<file path="src/rtl/pipe_hazard_ctrl.sv">
// pipe_hazard_ctrl: front-end hold/flush sequencer for load-use, multi-cycle and mispredict hazards.
// 0-cycle input->control latency; PIPE_HAZARD_PERF_EN builds saturating stall/flush perf counters.
module pipe_hazard_ctrl #(
  parameter int MUL_LAT      = 4,
  parameter int REDIRECT_LAT = 1,
  parameter int REG_W        = 5
) (
  input  logic             clk,
  input  logic             reset,
  input  logic [REG_W-1:0] id_rs,
  input  logic [REG_W-1:0] id_rt,
  input  logic             id_uses_rt,
  input  logic [REG_W-1:0] ex_rd,
  input  logic             ex_memread,
  input  logic             ex_mispredict,
  input  logic             mc_start,
  output logic             pc_hold,
  output logic             ifid_hold,
  output logic             ifid_flush,
  output logic             idiss_flush,
  output logic [1:0]       state,
  output logic [15:0]      stall_cycles,
  output logic [15:0]      flush_cycles
);

  localparam int MAX_LAT = (MUL_LAT > REDIRECT_LAT) ? MUL_LAT : REDIRECT_LAT;
  localparam int CNT_W   = (MAX_LAT < 1) ? 1 : $clog2(MAX_LAT + 1);

  typedef enum logic [1:0] {
    S_RUN     = 2'd0,
    S_MCSTALL = 2'd1,
    S_FLUSH   = 2'd2
  } state_t;

  state_t             state_q, state_d;
  logic [CNT_W-1:0]   cnt_q, cnt_d;
  logic               lu;

  assign lu = ex_memread && (ex_rd != '0) &&
              ((ex_rd == id_rs) || (id_uses_rt && (ex_rd == id_rt)));

  always_ff @(posedge clk or posedge reset) begin
    if (reset) begin
      state_q <= S_RUN;
      cnt_q   <= '0;
    end else begin
      state_q <= state_d;
      cnt_q   <= cnt_d;
    end
  end

  always_comb begin
    state_d     = state_q;
    cnt_d       = cnt_q;
    pc_hold     = 1'b0;
    ifid_hold   = 1'b0;
    ifid_flush  = 1'b0;
    idiss_flush = 1'b0;
    case (state_q)
      S_RUN, S_MCSTALL: begin
        if (ex_mispredict) begin
          // A resolved mispredict kills everything younger, including a pending stall.
          ifid_flush  = 1'b1;
          idiss_flush = 1'b1;
          if (REDIRECT_LAT > 0) begin
            state_d = S_FLUSH;
            cnt_d   = CNT_W'(REDIRECT_LAT);
          end else begin
            state_d = S_RUN;
          end
        end else if (state_q == S_MCSTALL) begin
          pc_hold     = 1'b1;
          ifid_hold   = 1'b1;
          idiss_flush = 1'b1;
          if (cnt_q == CNT_W'(1)) begin
            state_d = S_RUN;
          end else begin
            cnt_d = cnt_q - CNT_W'(1);
          end
        end else if (mc_start) begin
          pc_hold     = 1'b1;
          ifid_hold   = 1'b1;
          idiss_flush = 1'b1;
          if (MUL_LAT > 1) begin
            state_d = S_MCSTALL;
            cnt_d   = CNT_W'(MUL_LAT - 1);
          end
        end else if (lu) begin
          pc_hold     = 1'b1;
          ifid_hold   = 1'b1;
          idiss_flush = 1'b1;
        end
      end
      S_FLUSH: begin
        // ID holds a wrong-path bubble here, so mc_start and lu carry no meaning.
        ifid_flush  = 1'b1;
        idiss_flush = 1'b1;
        if (ex_mispredict) begin
          cnt_d = CNT_W'(REDIRECT_LAT);
        end else if (cnt_q == CNT_W'(1)) begin
          state_d = S_RUN;
        end else begin
          cnt_d = cnt_q - CNT_W'(1);
        end
      end
      default: begin
        state_d = S_RUN;
        cnt_d   = '0;
      end
    endcase
  end

  assign state = state_q;

`ifdef PIPE_HAZARD_PERF_EN
  logic [15:0] stall_q, flush_q;

  always_ff @(posedge clk or posedge reset) begin
    if (reset) begin
      stall_q <= '0;
      flush_q <= '0;
    end else begin
      if (pc_hold && (stall_q != 16'hFFFF)) stall_q <= stall_q + 16'd1;
      if (ifid_flush && (flush_q != 16'hFFFF)) flush_q <= flush_q + 16'd1;
    end
  end

  assign stall_cycles = stall_q;
  assign flush_cycles = flush_q;
`else
  assign stall_cycles = '0;
  assign flush_cycles = '0;
`endif

endmodule

</file>
<file path="config.mk">
export PLATFORM = ihp-sg13g2
export DESIGN_NAME = pipe_hazard_ctrl
export DESIGN_NICKNAME = d
export VERILOG_FILES = /design/src/rtl/pipe_hazard_ctrl.sv
export SDC_FILE = /design/constraint.sdc
export NUM_CORES = 1
export LEC_CHECK = 0
export ABC_AREA = 1
export BUFFER_PORTS_ARGS = -buffer_cell sg13g2_buf_1
export CORE_AREA = 30 30 93 96
export CTS_BUF_LIST = sg13g2_buf_8 sg13g2_buf_16
export DETAILED_ROUTE_END_ITERATION = 16
export DIE_AREA = 0 0 123 126
export GPL_TIMING_DRIVEN = 0
export HOLD_SLACK_MARGIN = 0.03
export SYNTH_ARGS = -nofsm -noshare
export SYNTH_HDL_FRONTEND = slang
export SYNTH_SLANG_ARGS = --single-unit
</file>
<file path="constraint.sdc">
create_clock -name clk -period 1.8 [get_ports clk]
set_input_delay 0.27 -clock clk [delete_from_list [all_inputs] [get_ports clk]]
set_output_delay 0.27 -clock clk [all_outputs]
set_load 0.005 [all_outputs]
</file>
**Word-level counts from Yosys, hierarchy flattened**

Index checks and enable logic that the tools add are counted.

- Flip-flop bits (word level): 5
- Latch bits: 0
- Memory bits (writable): 0
- Memory bits (read-only): 0
- Output and inout bits: 38
- Memories: 0

- Add/subtract/negate cells: 1
- Multipliers: 0
- Div/mod/pow operators: 0
- Magnitude comparators: 0
- Eq/ne operators: 7
- Shift operators: 0
- Mux-type cells: 21
- Bitwise operators: 0
- Reduce and logical (&&, ||, !) cells: 8

Operator list:

| kind | number |
|---|---|
| $mux 3 | 5 |
| $eq 5x5->1 | 2 |
| $mux 2 | 5 |
| $mux 1 | 7 |
| $pmux 3 s2 | 1 |
| $reduce_bool 5->1 | 1 |
| $ne 4x4->1 const B | 1 |
| $pmux 1 s2 | 2 |
| $pmux 2 s2 | 1 |
| $eq 3x1->1 const B | 1 |
| $logic_and 1x1->1 | 3 |
| $sub 3x1->3 const B | 1 |
| $eq 2x1->1 const B | 1 |
| $eq 2x2->1 const B | 1 |
| $logic_not 2->1 | 1 |
| $ne 2x2->1 const B | 1 |
| $reduce_and 2->1 | 1 |
| $reduce_or 2->1 | 1 |
| $logic_or 1x1->1 | 1 |

**Depth between registers and ports, before layout**

Gate-level depths: netlist of the first run.

- Depth in word-level cells: 9
- Gate-level depth with buffers: 9

**Worst setup path after synthesis of the first run**

No wires, ideal clock.

- Path type: input to output
- Start: input port ex_rd[4]
- End: output port pc_hold
- Arrival: 751 ps
- Setup slack: 779 ps
- Stages: 8
- Path buffers: 1
- Cell sequence: xnor2_1 > nand2_1 > nor2b_1 > nand2_1 > nand2_1 > nand2_2 > a21oi_2 > buf_1

- Longest elaborated chain between the ends: 9
- Elaborated cells between the ends (all ways): 12

Ends and longest elaborated chain:

| what | line | RTL |
|---|---|---|
| start, declared | 13 | `input logic [REG_W-1:0] ex_rd,` |
| $eq 5x5->1 | 40 | `((ex_rd == id_rs) \|\| (id_uses_rt && (ex_rd == id_rt)));` |
| $logic_and 1x1->1 | 40 |  |
| $logic_or 1x1->1 | 40 |  |
| $logic_and 1x1->1 (*) | 39 | `assign lu = ex_memread && (ex_rd != '0) &&` |
| $mux 1 (*) (5 in series) | -- |  |
| end, declared | 17 | `output logic pc_hold,` |

Every way passes the cells marked *; elsewhere a longest branch is shown, timed or not.

**Worst setup path in the final report of the first run**

- Start: input port ex_rd[4]
- End: output port pc_hold

- Longest elaborated chain between the ends: 9
- Elaborated cells between the ends (all ways): 12

Ends and longest elaborated chain:

| what | line | RTL |
|---|---|---|
| $eq 5x5->1 | 40 |  |
| $logic_and 1x1->1 | 40 |  |
| $logic_or 1x1->1 | 40 |  |
| $logic_and 1x1->1 (*) | 39 |  |
| $mux 1 (*) | 88 | `end else if (lu) begin` |
| $mux 1 (*) | 80 | `end else if (mc_start) begin` |
| $mux 1 (*) | 71 | `end else if (state_q == S_MCSTALL) begin` |
| $mux 1 (*) | 61 | `if (ex_mispredict) begin` |
| $mux 1 (*) | 59 | `case (state_q)` |

Marks and branches as above.

==> results.txt, run 1 <==
- Of all nets on the critical path, the largest fanout is 3.
- For this run, the share of the core covered by cells in the final layout is 0.3937.
- For the pin with the worst max-slew slack, the measured transition is 0.1536 ns.
- Wire length on Metal3: 1781 um
* Setup repair after global routing missed its margin: false
- Wire length the detailed router placed on Metal2: 1561 um
- The number of placed instances, taps included, is 168.
- Via count of the first global-routing pass: 700
- After clock tree synthesis, the repair step resized 0 gates.
- Root buf cell: buf_8
- After detailed routing, the total wire length is 3346 um.
- Grouping stages by cell kind, the critical path spends the most delay in simple AND/OR/NAND/NOR gates.
* Worst supply voltage drop on vdd: 0.6107 mV
- Summed over all cells, the static leakage comes to 153.6 nW.
* Row Count: 17
- The worst setup path is of the input pin to output port kind.
- Synthesis inferred 5 register bits.
- For this run, the number of Yosys warnings is 1.
- Setup violations remaining at the end of the flow were counted as 0.
- The worst hold path belongs to the class flop to flop.
* Max-fanout violation count: 0
* Ratio of total power to cell area: 361.2 mW/mm^2
* Routed length per instance: 19.45 um
* Total number of vias: 620
- 59 I/O pins were placed.
- Result of the run: finished clean
- The tool flagged a number of max-cap violations equal to 0.
- Measured along the y axis, the die boundary spans 126 um.
- For the final routed database, the setup TNS stands at 0 ns.
- Clock transition at the register clock pins on the worst setup and hold paths after CTS: 0.02 ns
- For this block, the initial DRC count from the detailed router was 26.
- Total routing usage reported by global routing: 0.03002
- For this run, design rule violations remaining after detail routing come to 0.
* Number of tap cells inserted: 0
* Number of routed nets with antenna violations: 0
- The worst pin sits at a relative slew slack of 0.9388.
* Clock skew: 0.0001068 ns
- Layout cell share with drive strength beyond 1: 0.04070
- Netlist Area Pre-Place: 0.001089 sq mm
- CTS Buffer Depth: 2
- Final Instance Count excl. Fillers: 172
- The number of antenna diodes in the final layout is 0.
- Post-DR vias/cell: 3.605
- For the worst setup path, the data required time is 1.53 ns.
- Of the synthesized area, sequential elements account for 0.2250.
- Number of optimization iterations in the first detailed-route pass: 4
- Relative to the synthesized area, the layout overhead comes to 45.00%.
* Crit path time final: 1.239 ns
- Die Width: 123 um
* Num Clock Sinks: 5
- Leaving out fill and tap cells, the most frequent cell in the layout is buf_1.
* Routed wire length on Metal4: 3 um
* Cts-stage hold buffer count: 0
- Top cells by area, synth: dfrbpq_1 22%, buf_1 22%, nand2_1 11%, nor2_1 8.0%, inv_1 7.0%
- For this configuration, the core starts out at a cell density of 0.2715.
* Kind of launch point of the worst setup path: input pin
- In the synthesized netlist, the number of instances is 111.
* Tcrit/Tclk final: 0.6885
* Count of cell types in the netlist: 19
- Number of buffers inserted to repair setup after CTS: 0
- The number of buffers and inverters on the critical path is 3.
- Net count, final: 194
- The die covers 0.01550 sq mm.
- Walking the worst path, the cells encountered are buf_1 -> xnor2_1 -> nand2_1 -> nor2b_1 -> nand2_1 -> nand2_1 -> nand2_2 -> a21oi_2 -> buf_1 -> buf_1.
* Final weighted congestion in routability-driven placement: 0.5692
- The share of synthesized area in the top cell type comes to 0.2250.
* GR Overflow Total: 0
- Each instance of the synthesized netlist takes up on average 9.808 sq um.
* Insertion delay to the later sink of the worst-skew pair: 0.12 ns
- The count of final hold-check violations came to 0.
* Largest net degree at the start of global routing: 7
* Crit end category: output port
- The core region is 0.004010 sq mm.
- TritonCTS built the clock tree.
- For this run, the slowest stage of the critical path takes 0.11 ns.
- Filler Cells Inserted: 292
* DP HPWL: 3181 um
* Port Buf Inserts: 26
* Wire length of the first global-routing pass: 4824 um
- The count of final max-slew check failures came to 0.
* Top achievable clock speed: 807.0 MHz
- Yosys top cell by area: dfrbpq_1
* Number of antenna violations at the first check in global routing: 0
- The top cell types in the final layout, fill and taps aside, are 59 x buf_1, 32 x tielo, 17 x nand2_1, 15 x inv_1, 12 x nor2_1.
* Total CTS buffers: 3
* Master of the slowest instance on the critical path: xnor2_1
- Count of H-tree levels built during CTS: 1
- Data arrival time of the worst path: 0.97 ns
==> power by group <==
part | internal, W | total, W | switching [W]
clock network | 0.000124 | 0.000160 | 0.0000361
registers | 0.000206 | 0.000226 | 0.0000201
logic | 0.0000794 | 0.000184 | 0.000105
==> metal layers <==
metal | track usage | share of wire | vias up
Metal5 | 0 | 0 | -
Metal3 | 0.05763 | 0.53 | 2
Metal1 | - | - | 397
Metal2 | 0.06274 | 0.47 | 221
Metal4 | 0 | 0.00090 | 0
==> layout make-up <==
type	instances	area, sq um	area share
Buffer	33	239.5	0.1517
Inverter	15	83.46	0.05287
Clock inverter	1	5.443	0.003448
Sequential cell	5	244.9	0.1552
Timing Repair Buffer	26	188.7	0.1195
Multi-Input combinational cell	57	513.5	0.3253
Tie cell	32	232.2	0.1471
Clock buffer	3	70.76	0.04483
==> cells in the mapped netlist (all sizes together) <==
| library cell | count |
|---|---|
| o21ai | 3 |
| nand2 | 18 |
| nor4 | 1 |
| nor3 | 1 |
| nor2 | 12 |
| xor2 | 3 |
| nand4 | 1 |
| inv | 15 |
| dfrbpq | 5 |
| nand2b | 3 |
| nor2b | 3 |
| buf | 33 |
| nand3 | 6 |
| a21oi | 3 |
| tielo | 1 |
| xnor2 | 3 |
==> stage by stage <==
step | worst slack, ns | total power, W | instance area [sq um] | hold slack (ns)
detailed placement | 0.5403 | 0.0004109 | 1502 | 0.3219
global placement | 0.5507 | 0.0004098 | 1502 | 0.3213
floorplan | 0.7794 | 0.0003500 | 1314 | 0.3008
global route | 0.4326 | 0.0006184 | 1579 | 0.3629
finish | 0.5608 | 0.0005702 | 1579 | 0.3252
CTS | 0.5395 | 0.0005728 | 1579 | 0.3274
==> cell families after synthesis <==
| group | share of synthesized area |
|---|---|
| AOI/OAI and AO/OA | 0.06000 |
| xor gates and xnor gates | 0.08000 |
| buffers and inverters | 0.2967 |
| DFF | 0.2250 |
| other | 0.006667 |
| and+or+nand+nor | 0.3317 |
==> worst reg2reg max path, delay by kind of cell (launching register included) <==
family / cells / stage delay (ns)
and+or+nand+nor: 3 / 0.41
DFF: 1 / 0.20
AOI/OAI and AO/OA: 1 / 0.04
==> sequential cells by signal (all words and copies together) (netlist names) <==
register / cells
cnt_q: 3
state: 2
==> worst paths after layout <==
path	startpoint	to	slack, ns	cells past startpoint
setup / recovery	ex_rd[4]	pc_hold	0.56	10
hold / removal	cnt_q[1]$_DFFE_PP0P_	cnt_q[1]$_DFFE_PP0P_	0.33	2
setup reg to reg	state[0]$_DFFE_PP0P_	cnt_q[1]$_DFFE_PP0P_	1.03	4
hold reg to reg	cnt_q[1]$_DFFE_PP0P_	cnt_q[1]$_DFFE_PP0P_	0.33	2
max in group asynchronous	reset	state[0]$_DFFE_PP0P_	1.34	2
min in group asynchronous	reset	cnt_q[2]$_DFFE_PP0P_	0.44	2
(Power assumes the default switching activity.)
==> run 2, diff against run 1 <==
--- a/config.mk
+++ b/config.mk
@@ -5,7 +5,7 @@
 export SDC_FILE = /design/constraint.sdc
 export NUM_CORES = 1
 export LEC_CHECK = 0
-export ABC_AREA = 1
+export ABC_AREA = 0
 export BUFFER_PORTS_ARGS = -buffer_cell sg13g2_buf_1
 export CORE_AREA = 30 30 93 96
 export CTS_BUF_LIST = sg13g2_buf_8 sg13g2_buf_16
==> constraint.sdc (replaced) <==
create_clock -name clk -period 1.1 [get_ports clk]
set_input_delay 0.165 -clock clk [delete_from_list [all_inputs] [get_ports clk]]
set_output_delay 0.165 -clock clk [all_outputs]
set_load 0.005 [all_outputs]
==> run 2 against run 1 <==
  * Worst setup slack worse by 0.50 ns
  * Final area unchanged
  * Non-clock buffer count increased by 5
  * Core utilization unchanged
  * Largest power group is now combinational logic
  * Highest routed layer unchanged
==> results.txt, run 2 <==
- Y dimension of the die: 126 um (unchanged)
- Most frequent cell after synthesis: buf_1
- Yosys top cell by area: dfrbpq_1
- Ordered cell list for the critical path: buf_1 -> xor2_1 -> nor4_2 -> a22oi_1 -> buf_1 -> o21ai_1 -> buf_2
- Cell seen most often among critical-path stages: buf_1
- Category of the most critical setup path: input pin to output port
- Global routing Metal4 resource utilization: 0 (unchanged)
- Data required time at the worst endpoint: 0.94 ns (-0.59 ns)
- The average detailed-routed wire length per instance was 22.65 um (+16%).
- Most frequent cells after synthesis: 33 x buf_1, 11 x xor2_1, 6 x nor2_1, 6 x o21ai_1, 5 x dfrbpq_1
- The floorplan die width was 123 um (unchanged).
- The count of antenna diodes in the layout is 0 (unchanged).
* Clock transition at the register clock pins on the worst setup and hold paths after CTS: 0.02 ns (about the same)
- Clock skew: 0.0007598 ns (+0.0006530 ns)
- The setup TNS after final layout is 0 ns (unchanged).
- Count of H-tree levels built during CTS: 1 (unchanged)
* Proportion of netlist area held by the largest area contributor: 0.2356 (+0.01062)
- Wire length of the first global-routing pass: 4874 um (+1.0%)
- The count of standard-cell rows is 17 (unchanged).
- The length of routed Metal4 wiring came to 35 um (+1100%).
- Leaving out fill and tap cells, the most frequent cell in the layout is buf_1.
* Worst supply voltage drop on vdd: 2.227 mV (+260%)
- Core area: 0.004010 sq mm (unchanged)
* Critical Path Fanout Max: 3 (unchanged)
* Register-to-register setup slack: 0.28 ns (-0.75 ns)
* Result of the run: finished clean
- For this design, the slowest cell found on the critical path is nor4_2.
* Seq/Total Area, Yosys: 0.2356 (+0.01062)
* Netlist Area Pre-Place: 0.001040 sq mm (-4.5%)
- The number of register bits inferred by synthesis is 5 (unchanged).
* Cts-stage hold buffer count: 0 (unchanged)
* I/O pins: 59 (unchanged)
- The routed length on Metal3 is 1832 um (+2.9%).
* Worst hold path class: input pin to flop
* Area growth from synthesis to layout: 51.83%
- The number of max-fanout violations in the final report was 0 (unchanged).
* Worst-case headroom to the max-slew limit: 0.9223 (-0.01646)
* Total setup violations reported at the end of the flow: 0 (unchanged)
* CTS Buffer Depth: 2 (unchanged)
- The Metal3 track utilization from global routing was 0.05628 (-0.001351).
- Port Buf Inserts: 26 (unchanged)
- The post-synthesis average cell area was 11.55 sq um (+18%).
* Flip-flop count of the largest register, all copies and words added: 3 (unchanged)
- The signal arrival time at the worst endpoint came to 0.87 ns (-0.10 ns).
- The tree is rooted in a buf_8.
- The number of clock buffers inserted by TritonCTS came to 3 (unchanged).
* Number of optimization iterations in the first detailed-route pass: 4 (unchanged)
* Top flip-flop cell by instance count after synthesis: dfrbpq_1
- Number of antenna violations at the first check in global routing: 0 (unchanged)
* Max-cap violation count: 0 (unchanged)
- Clock tree from TritonCTS: built
- Largest net degree at the start of global routing: 9 (+2)
- Leakage: 158.5 nW (+3.2%)
- Area used by sequential logic in the layout: 244.9 sq um (unchanged)
* Top cells by area, synth: dfrbpq_1 24%, buf_1 23%, xor2_1 15%, o21ai_1 5.2%, nor2_1 4.2%
- The warning count from the yosys run is 1 (unchanged).
* Number of routed nets with antenna violations: 0 (unchanged)
- Final weighted congestion in routability-driven placement: 0.5896 (+3.6%)
- Tcrit/Tclk final: 0.9437
- The routed via count divided by cell count came to 4.026 (+12%).
* DRC violation total after the first TritonRoute iteration: 60 (+130%)
- Total Wirelength: 3488 um (+4.2%)
- Max stage delay on crit path: 0.14 ns (+0.03 ns)
- The remaining routing DRC violations came to 0 (unchanged).
* Starting density of the core: 0.2593 (-0.01222)
* Fin. max-slew vios: 0 (unchanged)
* Total die area: 0.01550 sq mm (unchanged)
* Area of combinational cells with multiple inputs: 506.2 sq um (-1.4%)
* Hold violation count in the final report: 0 (unchanged)
- Routing usage on Metal2: 0.06513 (+0.002390)
- The via count of the first global-routing pass is 623 (-11%).
* Total number of vias: 620 (unchanged)
* Most crowded layer after global routing: Metal2
* Final core utilization: 0.3937 (unchanged)
- DP HPWL: 3206 um (+0.80%)
* Num Clock Sinks: 5 (unchanged)
- Register bank with the most flops: cnt_q
- The clock latency on the worst-skew pair is 0.12 ns (about the same).
* Count of cell types in the netlist: 19 (unchanged)
- The number of nets at the end of the flow was 176 (-9.3%).
- Transition time at the pin with the least slew margin: 0.1948 ns (+0.04127 ns)
* Total routing usage reported by global routing: 0.03015 (+0.0001289)
* Synthesized instance count: 90 (-19%)
- Number of tap cells inserted: 0 (unchanged)
- The total power density per cell area came to 650.4 mW/mm^2 (+80%).
- The worst setup path is captured at an output port.
- For this run, the top clock speed supported by timing is 963.3 MHz.
- Crit path time final: 1.038 ns
- The sum of overflow across all layers after global routing came to 0 (unchanged).
* Highest-count cells in the layout ignoring fill and taps: 58 x buf_1, 32 x tielo, 11 x xor2_1, 6 x o21ai_1, 6 x nor2_1
- The fraction of layout instances using a drive strength above 1 is 0.07792 (+0.03722).
* Kind of launch point of the worst setup path: input pin
* Wire length the detailed router placed on Metal2: 1620 um (+3.8%)
* Filler Cells Inserted: 266 (-8.9%)
==> run 2: where the power goes <==
group          internal [W]  total, W  switching [W]
Sequential         0.000332  0.000364      0.0000318
Combinational      0.000201  0.000398       0.000197
Clock              0.000202  0.000264      0.0000618
==> run 2: through the flow <==
step | std cells | cell area, sq um | worst slack (ns) | total power [W] | hold slack [ns]
floorplan | 121 | 1265 | 0.2212 | 0.0006185 | 0.2209
global placement | 147 | 1453 | 0.02351 | 0.0007158 | 0.3354
detailed placement | 149 | 1468 | 0.009118 | 0.0007332 | 0.3565
CTS | 153 | 1550 | 0.007898 | 0.001011 | 0.2522
global route | 154 | 1579 | -0.01080 | 0.001098 | 0.2722
finish | 154 | 1579 | 0.06195 | 0.001027 | 0.2525
==> run 2: worst paths after layout <==
kind / start / to / cells past startpoint
min reg2reg: cnt_q[2]$_DFFE_PP0P_ / cnt_q[2]$_DFFE_PP0P_ / 2
max in group asynchronous: reset / state[1]$_DFFE_PP0P_ / 2
max: ex_rd[0] / idiss_flush / 7
max reg2reg: state[1]$_DFFE_PP0P_ / cnt_q[0]$_DFFE_PP0P_ / 6
min in group asynchronous: reset / cnt_q[2]$_DFFE_PP0P_ / 2
min: ex_mispredict / cnt_q[2]$_DFFE_PP0P_ / 2
==> run 2: worst max-delay path: cells and delay by family <==
| kind | cells | cell delay [ns] |
|---|---|---|
| simple gates | 1 | 0.14 |
| compound gates | 2 | 0.18 |
| xor+xnor | 1 | 0.11 |
| buf+inv | 3 | 0.26 |
==> run 2: cells by family after synthesis <==
family	Yosys count	synth area share
xor gates and xnor gates	13	0.1815
and+or+nand+nor	21	0.1972
other	1	0.006981
AOI/OAI and AO/OA	11	0.09941
DFF	5	0.2356
buffers and inverters	39	0.2793
==> run 2: metal layers <==
layer / share of wire / up-vias
Metal1: - / 357
Metal2: 0.46 / 251
Metal3: 0.53 / 12
Metal4: 0.010 / 0
Metal5: 0 / -
==> run 2: layout make-up <==
type,count,share of cell area
clock inverters,1,0.003448
inverters,4,0.01379
tie cells,32,0.1471
plain buffers,34,0.1655
multi-input cells,45,0.3207
repair buffers,30,0.1494
clock buffers,3,0.04483
flip-flops and latches,5,0.1552
==> run 2: timing repair <==
action                                  CTS  global route
gates resized for setup                   3             5
endpoints found under the setup margin    2             3
endpoints found under the hold margin     0             0
setup buffers                             0             2
pin swaps                                 0             6
